`config.mk`:
```
export PLATFORM = ihp-sg13g2
export DESIGN_NAME = fme_satd_scheduler_flat
export DESIGN_NICKNAME = d
export VERILOG_FILES = /design/src/rtl/fme_satd_if.sv /design/src/rtl/fme_satd_scheduler.sv /design/src/flat_wrapper.sv
export SDC_FILE = /design/constraint.sdc
export NUM_CORES = 1
export LEC_CHECK = 0
export BUFFER_PORTS_ARGS = -buffer_cell sg13g2_buf_2
export CORE_MARGIN = 24
export CORE_UTILIZATION = 45
export DETAILED_ROUTE_END_ITERATION = 12
export PLACE_DENSITY_LB_ADDON = 0.08
export SYNTH_ARGS = -nofsm -noshare
export SYNTH_HDL_FRONTEND = slang
export SYNTH_SLANG_ARGS = --single-unit
```
`constraint.sdc`:
```
create_clock -name clk -period 2.5 [get_ports clk]
set_input_delay 0.25 -clock clk [delete_from_list [all_inputs] [get_ports clk]]
set_output_delay 0.25 -clock clk [all_outputs]
set_load 0.005 [all_outputs]
```
`src/rtl/fme_satd_if.sv`:
```
// fme_satd_if: requester handshakes plus SATD mux, row-stream and result controls
interface fme_satd_if;
   logic       e1_req, e1_qsel, e2_req, e2_qsel, e3_req, e3_dual, e3_swap;
   logic       e1_gnt, e2_gnt, e3_gnt;
   logic       reqsel1, reqsel2;
   logic [1:0] satsel1, satsel2;
   logic       satdsel1, satdsel2;
   logic       row_valid1, row_valid2;
   logic       res_valid1, res_valid2;
   logic [1:0] res_tag1, res_tag2;
   modport master (
      output e1_req, e1_qsel, e2_req, e2_qsel, e3_req, e3_dual, e3_swap,
      input  e1_gnt, e2_gnt, e3_gnt, reqsel1, reqsel2, satsel1, satsel2,
             satdsel1, satdsel2, row_valid1, row_valid2,
             res_valid1, res_valid2, res_tag1, res_tag2
   );
   modport slave (
      input  e1_req, e1_qsel, e2_req, e2_qsel, e3_req, e3_dual, e3_swap,
      output e1_gnt, e2_gnt, e3_gnt, reqsel1, reqsel2, satsel1, satsel2,
             satdsel1, satdsel2, row_valid1, row_valid2,
             res_valid1, res_valid2, res_tag1, res_tag2
   );
endinterface

```
`src/rtl/fme_satd_scheduler.sv`:
```
// fme_satd_scheduler: arbitrates e1/e2/e3 onto two SATD units, steers the mux network and tags results
module fme_satd_scheduler #(
   parameter int ROWS     = 4,
   parameter int SATD_LAT = 3
) (
   input logic       clk,
   input logic       rst_n,
   fme_satd_if.slave bus
);
   localparam int CW = ROWS > 1 ? $clog2(ROWS) : 1;
   localparam int D  = ROWS + SATD_LAT;
   localparam logic [CW-1:0] LAST = CW'(ROWS - 1);
   typedef enum logic {IDLE, BUSY} state_t;
   typedef struct packed {
      logic       v;
      logic       s;
      logic [1:0] t;
   } ent_t;
   state_t        st1, st2;
   logic [CW-1:0] cnt1, cnt2;
   logic          pri;
   logic          free1, free2, g1, g2, g3, g3d, u1, u2;
   logic          rs1_q, rs2_q, sd1_q, sd2_q;
   logic [1:0]    ss1_q, ss2_q;
   ent_t          dl1 [D];
   ent_t          dl2 [D];
   ent_t          in1, in2, o1, o2;
   logic          c1u1, c1u2, c2u1, c2u2;
   // arbitration: a pending e3 with priority reserves the units it needs, otherwise e1/e2 first and e3 fills in
   always_comb begin
      free1 = rst_n && (st1 == IDLE || cnt1 == LAST);
      free2 = rst_n && (st2 == IDLE || cnt2 == LAST);
      if (bus.e3_req && pri) begin
         g3 = bus.e3_dual ? free1 && free2 : free1;
         g1 = 1'b0;
         g2 = !bus.e3_dual && free2 && bus.e2_req;
      end else begin
         g1 = free1 && bus.e1_req;
         g2 = free2 && bus.e2_req;
         g3 = bus.e3_req && free1 && !g1 && (!bus.e3_dual || (free2 && !g2));
      end
      g3d = g3 && bus.e3_dual;
      u1  = g1 || g3;
      u2  = g2 || g3d;
   end
   // delay-line entries at grant; swap only ever marks a dual job so channels cannot collide
   always_comb begin
      in1  = '{v: u1, s: g3d && bus.e3_swap, t: g3 ? 2'b11 : 2'b01};
      in2  = '{v: u2, s: g3d && bus.e3_swap, t: g3d ? 2'b11 : 2'b10};
      o1   = dl1[D-1];
      o2   = dl2[D-1];
      c1u1 = o1.v && !o1.s;
      c1u2 = o2.v && o2.s;
      c2u2 = o2.v && !o2.s;
      c2u1 = o1.v && o1.s;
   end
   assign bus.e1_gnt     = g1;
   assign bus.e2_gnt     = g2;
   assign bus.e3_gnt     = g3;
   assign bus.reqsel1    = g1 ? bus.e1_qsel : rs1_q;
   assign bus.reqsel2    = g2 ? bus.e2_qsel : rs2_q;
   assign bus.satsel1    = g3 ? 2'b01 : g1 ? 2'b00 : ss1_q;
   assign bus.satsel2    = g3d ? 2'b10 : g2 ? 2'b00 : ss2_q;
   assign bus.row_valid1 = st1 == BUSY;
   assign bus.row_valid2 = st2 == BUSY;
   assign bus.res_valid1 = c1u1 || c1u2;
   assign bus.res_valid2 = c2u2 || c2u1;
   assign bus.res_tag1   = c1u1 ? o1.t : c1u2 ? o2.t : 2'b00;
   assign bus.res_tag2   = c2u2 ? o2.t : c2u1 ? o1.t : 2'b00;
   assign bus.satdsel1   = c1u1 ? 1'b0 : c1u2 ? 1'b1 : sd1_q;
   assign bus.satdsel2   = c2u2 ? 1'b1 : c2u1 ? 1'b0 : sd2_q;
   // unit FSMs, e3 priority and the latched mux selects
   always_ff @(posedge clk or negedge rst_n) begin
      if (!rst_n) begin
         st1   <= IDLE;
         st2   <= IDLE;
         cnt1  <= '0;
         cnt2  <= '0;
         pri   <= 1'b0;
         rs1_q <= 1'b0;
         rs2_q <= 1'b0;
         ss1_q <= 2'b00;
         ss2_q <= 2'b00;
         sd1_q <= 1'b0;
         sd2_q <= 1'b1;
      end else begin
         st1   <= u1 ? BUSY : free1 ? IDLE : st1;
         st2   <= u2 ? BUSY : free2 ? IDLE : st2;
         cnt1  <= (u1 || free1) ? '0 : cnt1 + CW'(1);
         cnt2  <= (u2 || free2) ? '0 : cnt2 + CW'(1);
         pri   <= g3 ? 1'b0 : ((g1 || g2) && bus.e3_req) ? 1'b1 : pri;
         rs1_q <= bus.reqsel1;
         rs2_q <= bus.reqsel2;
         ss1_q <= bus.satsel1;
         ss2_q <= bus.satsel2;
         sd1_q <= bus.satdsel1;
         sd2_q <= bus.satdsel2;
      end
   end
   // result delay lines: a job granted at t surfaces at t+ROWS+SATD_LAT
   always_ff @(posedge clk or negedge rst_n) begin
      if (!rst_n) begin
         for (int i = 0; i < D; i++) begin
            dl1[i] <= '0;
            dl2[i] <= '0;
         end
      end else begin
         dl1[0] <= in1;
         dl2[0] <= in2;
         for (int i = 1; i < D; i++) begin
            dl1[i] <= dl1[i-1];
            dl2[i] <= dl2[i-1];
         end
      end
   end
endmodule

```
`src/flat_wrapper.sv`:
```
// flat-port wrapper written by rule: the top's interface ports become plain ports
module fme_satd_scheduler_flat 
#(
   parameter int ROWS     = 4,
   parameter int SATD_LAT = 3
)
  (clk, rst_n, bus_e1_req, bus_e1_qsel, bus_e2_req, bus_e2_qsel, bus_e3_req, bus_e3_dual, bus_e3_swap, bus_e1_gnt, bus_e2_gnt, bus_e3_gnt, bus_reqsel1, bus_reqsel2, bus_satsel1, bus_satsel2, bus_satdsel1, bus_satdsel2, bus_row_valid1, bus_row_valid2, bus_res_valid1, bus_res_valid2, bus_res_tag1, bus_res_tag2);
  fme_satd_if bus_i ();
  input logic clk;
  input logic rst_n;
  input wire logic [$bits(bus_i.e1_req)-1:0] bus_e1_req;
  input wire logic [$bits(bus_i.e1_qsel)-1:0] bus_e1_qsel;
  input wire logic [$bits(bus_i.e2_req)-1:0] bus_e2_req;
  input wire logic [$bits(bus_i.e2_qsel)-1:0] bus_e2_qsel;
  input wire logic [$bits(bus_i.e3_req)-1:0] bus_e3_req;
  input wire logic [$bits(bus_i.e3_dual)-1:0] bus_e3_dual;
  input wire logic [$bits(bus_i.e3_swap)-1:0] bus_e3_swap;
  output wire logic [$bits(bus_i.e1_gnt)-1:0] bus_e1_gnt;
  output wire logic [$bits(bus_i.e2_gnt)-1:0] bus_e2_gnt;
  output wire logic [$bits(bus_i.e3_gnt)-1:0] bus_e3_gnt;
  output wire logic [$bits(bus_i.reqsel1)-1:0] bus_reqsel1;
  output wire logic [$bits(bus_i.reqsel2)-1:0] bus_reqsel2;
  output wire logic [$bits(bus_i.satsel1)-1:0] bus_satsel1;
  output wire logic [$bits(bus_i.satsel2)-1:0] bus_satsel2;
  output wire logic [$bits(bus_i.satdsel1)-1:0] bus_satdsel1;
  output wire logic [$bits(bus_i.satdsel2)-1:0] bus_satdsel2;
  output wire logic [$bits(bus_i.row_valid1)-1:0] bus_row_valid1;
  output wire logic [$bits(bus_i.row_valid2)-1:0] bus_row_valid2;
  output wire logic [$bits(bus_i.res_valid1)-1:0] bus_res_valid1;
  output wire logic [$bits(bus_i.res_valid2)-1:0] bus_res_valid2;
  output wire logic [$bits(bus_i.res_tag1)-1:0] bus_res_tag1;
  output wire logic [$bits(bus_i.res_tag2)-1:0] bus_res_tag2;
  assign bus_i.e1_req = bus_e1_req;
  assign bus_i.e1_qsel = bus_e1_qsel;
  assign bus_i.e2_req = bus_e2_req;
  assign bus_i.e2_qsel = bus_e2_qsel;
  assign bus_i.e3_req = bus_e3_req;
  assign bus_i.e3_dual = bus_e3_dual;
  assign bus_i.e3_swap = bus_e3_swap;
  assign bus_e1_gnt = bus_i.e1_gnt;
  assign bus_e2_gnt = bus_i.e2_gnt;
  assign bus_e3_gnt = bus_i.e3_gnt;
  assign bus_reqsel1 = bus_i.reqsel1;
  assign bus_reqsel2 = bus_i.reqsel2;
  assign bus_satsel1 = bus_i.satsel1;
  assign bus_satsel2 = bus_i.satsel2;
  assign bus_satdsel1 = bus_i.satdsel1;
  assign bus_satdsel2 = bus_i.satdsel2;
  assign bus_row_valid1 = bus_i.row_valid1;
  assign bus_row_valid2 = bus_i.row_valid2;
  assign bus_res_valid1 = bus_i.res_valid1;
  assign bus_res_valid2 = bus_i.res_valid2;
  assign bus_res_tag1 = bus_i.res_tag1;
  assign bus_res_tag2 = bus_i.res_tag2;
  fme_satd_scheduler #(.ROWS(ROWS), .SATD_LAT(SATD_LAT)) u_core (.clk(clk), .rst_n(rst_n), .bus(bus_i));
endmodule
```
# Word level (Yosys, flattened, before mapping)
# Cells that the tools add are included.
word_totals:
  input_bits: 9
  out_inout_bits: 19
  register_bits: 64
  wordCells: 116
classes:
  reduce_logical: 36
  n_eq_ne: 2
  n_addsub: 2
  bitwise_logic: 2
  n_mux: 28
ops:
  columns: ["cell", "n"]
  rows:
  - ["$mux W2", 11]
  - ["$logic_and A1 B1 Y1", 19]
  - ["$mux W1", 17]
  - ["$logic_or A1 B1 Y1", 10]
  - ["$reduce_bool A2 Y1", 3]
  - ["$add A2 B1 Y2 const B", 2]
  - ["$eq A2 B2 Y1 const B", 2]
  - ["$logic_not A1 Y1", 4]
  - ["$not A1 Y1", 2]

# Longest topological paths before layout
# Gate-level depths: netlist of run 1.
logic_depth:
  ltp_word: 13
  depth_mapped: 6
  depth_no_buf: 6

# Worst setup path after synthesis of run 1
# Ideal clock, no wire load.
synth_timing:
  path_type: "input to output"
  start: "input rst_n"
  end: "output bus_reqsel2"
  required_time_ps: 2250
  path_buffers: 0
  slack_ps: 1497
  arrival_ps: 753
  stages: 4
  path_cell_list: "inv_1 a21oi_2 and3_2 mux2_2"
synth_between:
  elab_chain_cells: 5
  elab_cells_between_ends: 6
  classes_between: "mux: 2; reduce/logical: 4"
synth_lines:
  columns: ["item", "line_no", "source"]
  rows:
  - ["start, declared", "flat_wrapper.sv:10", "input logic rst_n;"]
  - ["$logic_and A1 B1 Y1 (*)", "fme_satd_scheduler.sv:32", "free2 = rst_n && (st2 == IDLE || cnt2 == LAST);"]
  - ["$logic_and A1 B1 Y1 (2 in series)", "fme_satd_scheduler.sv:36", "g2 = !bus.e3_dual && free2 && bus.e2_req;"]
  - ["$mux W1 (*)", "fme_satd_scheduler.sv:33", "if (bus.e3_req && pri) begin"]
  - ["named net bus_e2_gnt", "flat_wrapper.sv:19", "output wire logic [$bits(bus_i.e2_gnt)-1:0] bus_e2_gnt;"]
  - ["$mux W1 (*)", "fme_satd_scheduler.sv:61", "assign bus.reqsel2 = g2 ? bus.e2_qsel : rs2_q;"]
  - ["end, declared", "flat_wrapper.sv:22", "output wire logic [$bits(bus_i.reqsel2)-1:0] bus_reqsel2;"]
# The timed path passes the listed nets; every way through them passes the cells marked *.

# Worst setup path in the final report of run 1
layout_timing:
  start: "register u_core.cnt2[0]"
  end: "output bus_reqsel2"
layout_between:
  elab_chain_cells: 7
  elab_cells_between_ends: 8
  classes_between: "eq/ne: 1; mux: 2; reduce/logical: 5"
layout_lines:
  columns: ["item", "line_no", "source"]
  rows:
  - ["start, declared", "fme_satd_scheduler.sv:20", "logic [CW-1:0] cnt1, cnt2;"]
  - ["start signal, assigned", "fme_satd_scheduler.sv:90", "cnt2 <= (u2 || free2) ? '0 : cnt2 + CW'(1);"]
  - ["$eq A2 B2 Y1 (*)", "fme_satd_scheduler.sv:32", null]
  - ["$logic_or A1 B1 Y1 (*)", "fme_satd_scheduler.sv:32", null]
  - ["$logic_and A1 B1 Y1 (*)", "fme_satd_scheduler.sv:32", null]
  - ["$logic_and A1 B1 Y1 (2 in series)", "fme_satd_scheduler.sv:36", null]
  - ["$mux W1 (*)", "fme_satd_scheduler.sv:33", null]
  - ["$mux W1 (*)", "fme_satd_scheduler.sv:61", null]
# Every way passes the cells marked *; elsewhere a longest branch is shown, timed or not.

==> reports/results.ini, run 1 <==
[worst_setup_path]
end_kind=primary output
r2r_start=u_core.cnt2[0]$_DFF_PN0_
r2r_slack_ps=1550
worst_path_max_delay_cell=dfrbpq_1
cp_data_required_time_ps=2250
startpoint_type=flop
critPathKind=reg -> out
cp_max_fo=6
max_stage_delay_ps=210
crit_arrival_ps=1230
crit_family=simple AND/OR/NAND/NOR gates
path_buf_inv=1
r2r-end=u_core.rs2_q$_DFF_PN0_
crit_chain=nand2_2 > a21oi_2 > and3_2 > mux2_2 > buf_2
reg2reg_depth=4

[sta]
tns_ps=0
rsz0062_at_grt=no
min_period_ps=1480
finalMaxSlewViolations=0
skew_ps=1.35
hold_ws_ps=80.7
drv_fanout=1
fmax_mhz=676
period_share_pct=59.2
final-setup-viol-count=0
hold_viol=0
worst_slew_pin_slew_ps=246
slew_headroom_pct=90.2

[synthesis]
syn_inst=128
syn_area_sq_um=3480
yosysSeqAreaShare_pct=80.3
synth_area_leaders=dfrbpq_1 80%, o21ai_1 2.6%, nand3_1 1.8%, mux2_1 1.6%, nand2_1 1.5%
yosys.area.top_type=dfrbpq_1
syn_area_per_cell_sq_um=27.2
synth_common_cells=57 x dfrbpq_1, 10 x o21ai_1, 9 x inv_1, 7 x nand2_1, 7 x nand3_1
ys.flop_type=dfrbpq_1
yosysMostFrequentCell=dfrbpq_1
synth_top_area_share_pct=80.3
synth.distinct_cells=26
ys_warn_count=1
synth.ff_latch_count=57
synth_nets=137

[min_path]
hold_path_end=u_core.dl2[26]$_DFF_PN0_
hold_depth=2
hp-class=in -> reg
hp-start=bus_e3_swap

[detailed_routing]
num_vias=1088
ant_nets=0
initialDrtViolationCount=30
dr.pass1.iters=4
via_per_inst=5.82
drc=0
wl_per_cell_microns=24.5
wl_microns=4580

[global_route]
grt_pass1_wl_microns=7480
grt_max_degree=17
grt-ovfl-total=0
grt_usage_pct=3.90
antenna_found_initial=0
grt_pass1_vias=1205

[pwr]
vdd_drop_max_mv=5.16
leakage_nw=219
powerDensity_nw_per_um2=583

[finish]
design_area_sq_um=4210
area_growth_syn_to_layout_pct=21.1
fin_nets=191
antenna_cells=0
drive_gt1_share_pct=28.9
finalNonFillerCells=187
post-route-util_pct=57.7

[clocking]
ctsHoldBuffers=0
cts_inserted_buffers=17
clock_latency_ps=320
postCtsResizedCells=0
cts.sinks=57
cts_buffer_depth=2
post-cts-setup-buffers=0
tritoncts=done
htreeDepth=4
path_clk_slew_ps=30
cts_root_buf=buf_4

[floorplan]
die-area_sq_um=18500
start_util_pct=47.6
rows=22
core_area_sq_um=7300
ios=28
tap_cells=0
die_w_microns=136
die_y_microns=136

[placed_design]
place_congestion=0.486
dp.cells=163
dpl.hpwl_microns=3310
place_area_sq_um=3780
port_buffers=27

[status]
violations=max-fanout violations
status=complete, but fails checks

[run]
drv_cap=0

==> routing by layer <==
metal,up-vias,wire length [microns],global-route usage (%),share of wire (%)
Metal5,-,0,0,0
Metal4,0,30,0,0.66
Metal3,6,2160,6.65,47
Metal2,494,2390,9.21,52
Metal1,588,-,-,-
==> cell type report <==
cell class                      count  area [sq um]
Inverter                           10          56.2
Fill cell                         385          3090
Clock inverter                      7          38.1
Timing Repair Buffer               36           310
Clock buffer                       17           392
Multi-Input combinational cell     59           615
Sequential cell                    57          2790
Tie cell                            1          7.26
==> power by group <==
group          switching [mW]  internal [mW]  total [mW]
clock network           0.255          0.488       0.743
registers              0.0606           1.46        1.52
logic                  0.0978         0.0984       0.196
total                   0.413           2.04        2.46
==> registers in the layout, summed over array words and instances, names as in the netlist, 2 cells and up <==
name and cells:
u_core.dl2 21, u_core.ss1_q 2, u_core.cnt1 2, u_core.ss2_q 2
u_core.dl1 21, u_core.cnt2 2
==> layout by cell type (no fill, tap or decap) <==
| cell type | instances |
|---|---|
| dfrbpq_1 | 57 |
| buf_2 | 27 |
| inv_1 | 16 |
| buf_8 | 16 |
| o21ai_1 | 10 |
| buf_1 | 9 |
| nand3_1 | 7 |
| nand2_1 | 7 |
| nor2_1 | 6 |
| nand2_2 | 4 |
| a21oi_2 | 3 |
| mux2_1 | 3 |
| a21o_1 | 2 |
| a21oi_1 | 2 |
| and2_1 | 2 |
| nand2b_1 | 2 |
| xnor2_1 | 2 |
| or2_1 | 1 |
| nor2b_1 | 1 |
| inv_2 | 1 |
| a221oi_1 | 1 |
| and4_1 | 1 |
| and3_2 | 1 |
| a22oi_1 | 1 |
| nand3b_1 | 1 |
| mux2_2 | 1 |
| and3_1 | 1 |
| buf_4 | 1 |
| tiehi | 1 |
==> how the worst max path moves through the flow <==
stage,depth (start not counted),endpoint,start
2_1_floorplan,4,bus_reqsel2,rst_n
3_3_place_gp,8,bus_satsel2[0],rst_n
3_5_place_dp,8,bus_satsel2[0],rst_n
4_1_cts,5,bus_reqsel2,u_core.cnt2[0]$_DFF_PN0_
5_1_grt,5,bus_reqsel2,u_core.cnt2[0]$_DFF_PN0_
6_report,5,bus_reqsel2,u_core.cnt2[0]$_DFF_PN0_
==> cell families (layout without fill, tap and decap cells) <==
family | count (synthesis) | after routing | synth area share, %
buf+inv | 11 | 70 | 1.83
mux | 4 | 4 | 2.14
other cells | 1 | 1 | 0.209
flops | 57 | 57 | 80.3
compound gates | 19 | 19 | 5.84
xor+xnor | 2 | 2 | 0.835
simple gates | 34 | 34 | 8.87
==> metrics by stage <==
step           total power [mW]  setup slack [ps]
6_report                   2.46              1020
3_3_place_gp               1.72              1080
5_1_grt                    2.56               918
3_5_place_dp               1.73              1030
2_1_floorplan              1.62              1500
4_1_cts                    2.48              1000
==> worst register-to-register path, delay by kind of cell (launching register included) <==
| family | cells | stage delay, ps |
|---|---|---|
| DFF | 1 | 210 |
| muxes | 1 | 190 |
| AOI/OAI and AO/OA | 1 | 140 |
| and+or+nand+nor | 2 | 280 |
(Power assumes the default switching activity.)
==> inputs of run 2 (changes only) <==
==> constraint.sdc (replaced) <==
create_clock -name clk -period 1.25 [get_ports clk]
set_input_delay 0.125 -clock clk [delete_from_list [all_inputs] [get_ports clk]]
set_output_delay 0.125 -clock clk [all_outputs]
set_load 0.005 [all_outputs]
==> run 2 against run 1 <==
  * The flow finishes with violations (max-fanout violations, negative setup slack)
  * Via count rose by 7.3%
  * Sequential cell count did not move
  * Clock power rose by 99%
  * Critical endpoint unchanged
  * Clock skew rose by 1.5 ps
  * Largest cell class unchanged
  * First-iteration DRC count rose by 87%
  * Register-to-register slack got worse by 1300 ps
==> reports/results.ini, run 2 (same netlist as run 1, synthesis figures left out) <==
[status]
status=complete, but fails checks
violations=max-fanout violations, negative setup slack

[global_route]
grt_pass1_wl_microns=8400  ; +12%
grt_usage_pct=4.50  ; +0.60 points
grt_pass1_vias=1220  ; +1.2%
grt-ovfl-total=0  ; unchanged
antenna_found_initial=0  ; unchanged
grt_max_degree=17  ; unchanged

[clocking]
cts_root_buf=buf_4
path_clk_slew_ps=30  ; about the same
tritoncts=done
cts_buffer_depth=2  ; unchanged
cts_inserted_buffers=17  ; unchanged
cts.sinks=57  ; unchanged
clock_latency_ps=320  ; about the same
htreeDepth=4  ; unchanged

[detailed_routing]
ant_nets=0  ; unchanged
initialDrtViolationCount=56  ; +87%
wl_metal4_microns=107  ; +260%
num_vias=1167  ; +7.3%
via_per_inst=5.58  ; -4.0%
metal3_wirelength_microns=2120  ; -1.9%
metal2_length_microns=3080  ; +29%
drc=0  ; unchanged
dr.pass1.iters=4  ; unchanged
wl_microns=5300  ; +16%
wl_per_cell_microns=25.4  ; +3.7%

[finish]
area_growth_syn_to_layout_pct=27.5
fin_nets=213  ; +12%
drive_gt1_share_pct=30.6  ; +1.7 points
final_common_cell=dfrbpq_1
multi_input_area_sq_um=624  ; +1.5%
regArea_sq_um=2810  ; +0.45%
reg_top3=u_core.dl1 (21), u_core.dl2 (21)
antenna_cells=0  ; unchanged
layout_common_cells=50 x dfrbpq_1, 27 x buf_2, 27 x buf_1, 17 x buf_8, 16 x inv_1
design_area_sq_um=4440  ; +5.3%
fillCellCount=360  ; -6.5%

[sta]
slew_headroom_pct=91.7  ; +1.5 points
period_share_pct=106
fin_ws_ps=-80.5  ; -1100 ps
worst_slew_pin_slew_ps=209  ; -37.1 ps
finalMaxSlewViolations=0  ; unchanged
rsz0062_at_grt=yes
drv_fanout=1  ; unchanged
fmax_mhz=752
min_period_ps=1330
final-setup-viol-count=4  ; +4
skew_ps=2.83  ; +1.47 ps
hold_viol=0  ; unchanged

[pwr]
p_clk_share_pct=29.4  ; -0.9 points
leakage_nw=210  ; -3.8%
power_frac_seq_pct=60.5  ; -1.3 points
finalPower_mw=5.03  ; +100%
p_int_mw=4.17  ; +100%
p_sw_mw=0.866  ; +110%
vdd_drop_max_mv=6.26  ; +21%
sw_frac_of_total_pct=17.2  ; +0.39 points
powerDensity_nw_per_um2=1130  ; +95%
pwr-share-comb_pct=10.0  ; +2.0 points

[floorplan]
tap_cells=0  ; unchanged
ios=28  ; unchanged
die_w_microns=136  ; unchanged
core_area_sq_um=7300  ; unchanged
rows=22  ; unchanged
die-area_sq_um=18500  ; unchanged
die_y_microns=136  ; unchanged
start_util_pct=47.6  ; unchanged

[worst_setup_path]
r2r-end=u_core.ss1_q[1]$_DFF_PN0_
r2r_slack_ps=270  ; -1280 ps
r2r_start=u_core.cnt2[1]$_DFF_PN0_
reg2reg_depth=8  ; +4
startpoint_type=flop
cp_data_required_time_ps=1120  ; -1130 ps
cp_max_fo=4  ; -2
end_kind=primary output
critPathKind=reg -> out
crit_arrival_ps=1210  ; -20 ps

[placed_design]
place_area_sq_um=3780  ; unchanged
dpl.hpwl_microns=3770  ; +14%
place_congestion=0.514  ; +5.7%
port_buffers=27  ; unchanged

[run]
drv_cap=0  ; unchanged

[min_path]
hp-class=in -> async

run 2: per-layer routing:
metal,vias to the layer above,global-route usage [%],part of all wire [%]
Metal5,-,0,0
Metal4,0,0,2.0
Metal3,20,6.44,40
Metal2,516,12.2,58
Metal1,631,-,-
run 2: timing repair:
item                                    in CTS  in global routing
gates resized for setup                      8                  1
endpoints found under the setup margin       7                  8
setup buffers                               11                  8
hold buffers                                 3                  0
pin swaps                                   11                 10
endpoints found under the hold margin        3                  0
run 2: worst max path at each step:
| stage | start | endpoint | slack, ps | cells after the start |
|---|---|---|---|---|
| 5_1_grt | u_core.cnt2[1]$_DFF_PN0_ | bus_reqsel2 | -150 | 6 |
| 6_report | u_core.cnt2[1]$_DFF_PN0_ | bus_reqsel2 | -80 | 6 |
| 3_3_place_gp | rst_n | u_core.dl2[6]$_DFF_PN0_ | 190 | 4 |
| 3_5_place_dp | rst_n | u_core.dl2[6]$_DFF_PN0_ | 130 | 4 |
| 4_1_cts | u_core.cnt2[0]$_DFF_PN0_ | bus_satsel1[1] | -50 | 7 |
| 2_1_floorplan | u_core.cnt2[0]$_DFF_PN0_ | u_core.rs2_q$_DFF_PN0_ | 400 | 4 |
run 2: per-stage QoR:
step / setup WS (ps) / utilization (%) / hold slack [ps] / setup TNS (ps) / cells
2_1_floorplan: 396 / - / 184 / 0 / 128
3_3_place_gp: 188 / 51.8 / 184 / 0 / 163
3_5_place_dp: 134 / 51.8 / 184 / 0 / 163
4_1_cts: -46.1 / 59.9 / 12.8 / -101 / 201
5_1_grt: -150 / 60.7 / 3.42 / -725 / 209
6_report: -80.5 / 60.7 / 25.4 / -174 / 209
run 2: critical path: stages, from the launching register on:
cell,delay [ps]
dfrbpq_2,190
nand2_2,60
buf_1,80
a21oi_2,90
and3_2,190
mux2_2,190
buf_2,80
run 2: power groups by stage:
stage | registers (mW) | clock network, mW | logic, mW
final | 3.05 | 1.48 | 0.504
after global routing | 3.08 | 1.60 | 0.566
after CTS | 3.06 | 1.51 | 0.478
after detailed placement | 3.07 | 0 | 0.405
after global placement | 3.06 | 0 | 0.395
after floorplan | 3.02 | 0 | 0.216
run 2: area by class of cell:
cell class,count,share of cell area (%)
Clock buffer,17,8.83
Clock inverter,7,0.859
Inverter,10,1.27
Multi-Input combinational cell,59,14.1
Sequential cell,57,63.2
Tie cell,1,0.164
Timing Repair Buffer,58,11.6
==> inputs of run 3 (changes only) <==
--- a/config.mk
+++ b/config.mk
@@ -9,7 +9,7 @@
 export CORE_MARGIN = 24
 export CORE_UTILIZATION = 45
 export DETAILED_ROUTE_END_ITERATION = 12
-export PLACE_DENSITY_LB_ADDON = 0.08
+export PLACE_DENSITY = 0.81
 export SYNTH_ARGS = -nofsm -noshare
 export SYNTH_HDL_FRONTEND = slang
 export SYNTH_SLANG_ARGS = --single-unit
==> run 3 against run 2 <==
  * The flow still finishes with violations (max-fanout violations, negative setup slack)
  * Via count is 0.60% higher
  * Worst setup slack gained 77 ps
  * Critical path type unchanged
  * Global-route usage is 0.69 points lower
  * Critical endpoint unchanged
  * Core utilization shrank 0.075 points
  * Count of clock-buffer cells in the layout unchanged
  * Critical path depth decreased by 1
  * First-iteration DRC count is 1.8% higher
  * Power barely moved
  * Hold slack worse by 11 ps
==> reports/results.ini, run 3 (same netlist as run 1, synthesis figures left out) <==
[status]
status=complete, but fails checks
violations=max-fanout violations, negative setup slack

[detailed_routing]
ant_nets=0  ; unchanged
dr.pass1.iters=4  ; unchanged
drc=0  ; unchanged
num_vias=1174  ; +0.60%
wl_per_cell_microns=22.8  ; -10%
wl_microns=4800  ; -9.5%
metal2_length_microns=2580  ; -16%
via_per_inst=5.56  ; -0.35%
wl_metal4_microns=71  ; -34%
metal3_wirelength_microns=2150  ; +1.7%
initialDrtViolationCount=57  ; +1.8%

[clocking]
cts_inserted_buffers=17  ; unchanged
htreeDepth=4  ; unchanged
tritoncts=done
cts_buffer_depth=2  ; unchanged
clock_latency_ps=320  ; about the same
path_clk_slew_ps=30  ; about the same
cts.sinks=57  ; unchanged
cts_root_buf=buf_4

[sta]
finalMaxSlewViolations=0  ; unchanged
fin_ws_ps=-3.63  ; +76.9 ps
period_share_pct=100  ; -6.1 points
drv_fanout=1  ; unchanged
min_period_ps=1250  ; -76.9 ps
slew_headroom_pct=91.4  ; -0.25 points
rsz0062_at_grt=yes
skew_ps=3.57  ; +0.746 ps
hold_viol=0  ; unchanged
fmax_mhz=798  ; +6.1%
final-setup-viol-count=1  ; -3
worst_slew_pin_slew_ps=215  ; +6.39 ps
tns_ps=-3.63  ; +170 ps

[pwr]
p_sw_mw=0.857  ; -1.0%
p_int_mw=4.17  ; +0.20%
leakage_nw=215  ; +2.1%
p_clk_share_pct=29.2  ; -0.2 points
powerDensity_nw_per_um2=1140  ; +0.12%
power_frac_seq_pct=60.5  ; about the same
vdd_drop_max_mv=10.1  ; +62%
sw_frac_of_total_pct=17.0  ; -0.18 points
pwr-share-comb_pct=10.3  ; +0.3 points

[finish]
antenna_cells=0  ; unchanged
reg_top3=u_core.dl1 (21), u_core.dl2 (21)
design_area_sq_um=4430  ; -0.12%
drive_gt1_share_pct=30.3  ; -0.29 points
final_common_cell=dfrbpq_1
area_growth_syn_to_layout_pct=27.4
layout_common_cells=50 x dfrbpq_1, 30 x buf_1, 28 x buf_2, 16 x inv_1, 16 x buf_8
fin_nets=215  ; +0.94%

[worst_setup_path]
max_stage_delay_ps=190  ; about the same
cp_max_fo=4  ; unchanged
critPathKind=reg -> out
r2r_slack_ps=350  ; +80 ps
startpoint_type=flop
end_kind=primary output
crit_arrival_ps=1130  ; -80 ps
cp_data_required_time_ps=1120  ; about the same
crit_chain=nand2_2 > a21oi_2 > and3_2 > mux2_2 > buf_2
worst_path_max_delay_cell=dfrbpq_2

[global_route]
grt_max_degree=17  ; unchanged
antenna_found_initial=0  ; unchanged
grt-ovfl-total=0  ; unchanged
grt_pass1_wl_microns=7380  ; -12%
grt_pass1_vias=1195  ; -2.0%
grt_usage_pct=3.81  ; -0.69 points

[floorplan]
ios=28  ; unchanged
core_area_sq_um=7300  ; unchanged
start_util_pct=47.6  ; unchanged
rows=22  ; unchanged
die_w_microns=136  ; unchanged
tap_cells=0  ; unchanged
die-area_sq_um=18500  ; unchanged
die_y_microns=136  ; unchanged

[run]
drv_cap=0  ; unchanged

[placed_design]
place_area_sq_um=3800  ; +0.38%
dp_slack_ps=230  ; +95.8 ps
dpl.hpwl_microns=3410  ; -9.5%
place_congestion=0.526  ; +2.4%
port_buffers=27  ; unchanged

[min_path]
hp-class=in -> reg

[run 3: layer usage]
layer / vias up / track usage [%] / share of wire [%]
Metal3: 15 / 6.18 / 45
Metal5: - / 0 / 0
Metal2: 527 / 9.31 / 54
Metal1: 632 / - / -
Metal4: 0 / 0.102 / 1.5
[run 3: final timing paths]
kind,cells after the start,endpoint,from
min in group asynchronous,2,u_core.dl2[19]$_DFF_PN0_,rst_n
max reg2reg,6,u_core.pri$_DFFE_PN0P_,u_core.pri$_DFFE_PN0P_
min reg2reg,0,u_core.dl2[14]$_DFF_PN0_,u_core.dl2[18]$_DFF_PN0_
max in group asynchronous,4,u_core.dl1[0]$_DFF_PN0_,rst_n
min,2,u_core.rs1_q$_DFF_PN0_,bus_e1_qsel
max,5,bus_reqsel2,u_core.cnt2[1]$_DFF_PN0_
[run 3: cell type report]
cell class | count | area (sq um)
Clock buffer | 17 | 392
Clock inverter | 7 | 38.1
Fill cell | 337 | 2870
Inverter | 10 | 59.9
Multi-Input combinational cell | 59 | 624
Sequential cell | 57 | 2810
Tie cell | 1 | 7.26
Timing Repair Buffer | 60 | 504
[run 3: power groups by stage]
stage               Combinational, mW  Sequential (mW)  Clock (mW)
finish                          0.517             3.05        1.47
detailed placement              0.404             3.06           0
floorplan                       0.216             3.02           0
global placement                0.386             3.04           0
global route                    0.576             3.07        1.59
CTS                             0.455             3.05        1.51
[run 3: per-stage QoR]
step | cells | hold WS (ps) | util, % | power, mW
after global routing | 211 | 6.34 | 60.7 | 5.24
after floorplan | 128 | 184 | - | 3.24
after CTS | 198 | 0.230 | 59.1 | 5.02
final | 211 | 14.5 | 60.7 | 5.03
after detailed placement | 165 | 184 | 52.0 | 3.46
after global placement | 165 | 184 | 52.0 | 3.43
[run 3: critical path, delay by kind of cell (launching register included)]
family / cells / cell delay (ps)
flip-flops: 1 / 190
AO/OA/AOI/OAI: 1 / 100
multiplexers: 1 / 190
AND/OR/NAND/NOR: 2 / 250
buffers and inverters: 1 / 80
[run 3: what timing repair did]
| action | 4_1_cts | 5_1_grt |
|---|---|---|
| hold endpoints to repair | 1 | 1 |
| cloned | 0 | 0 |
| hold buffers | 1 | 1 |
| gates resized for setup | 9 | 1 |
| setup buffers | 8 | 12 |
| pin swaps | 10 | 11 |
| endpoints found under the setup margin | 7 | 7 |
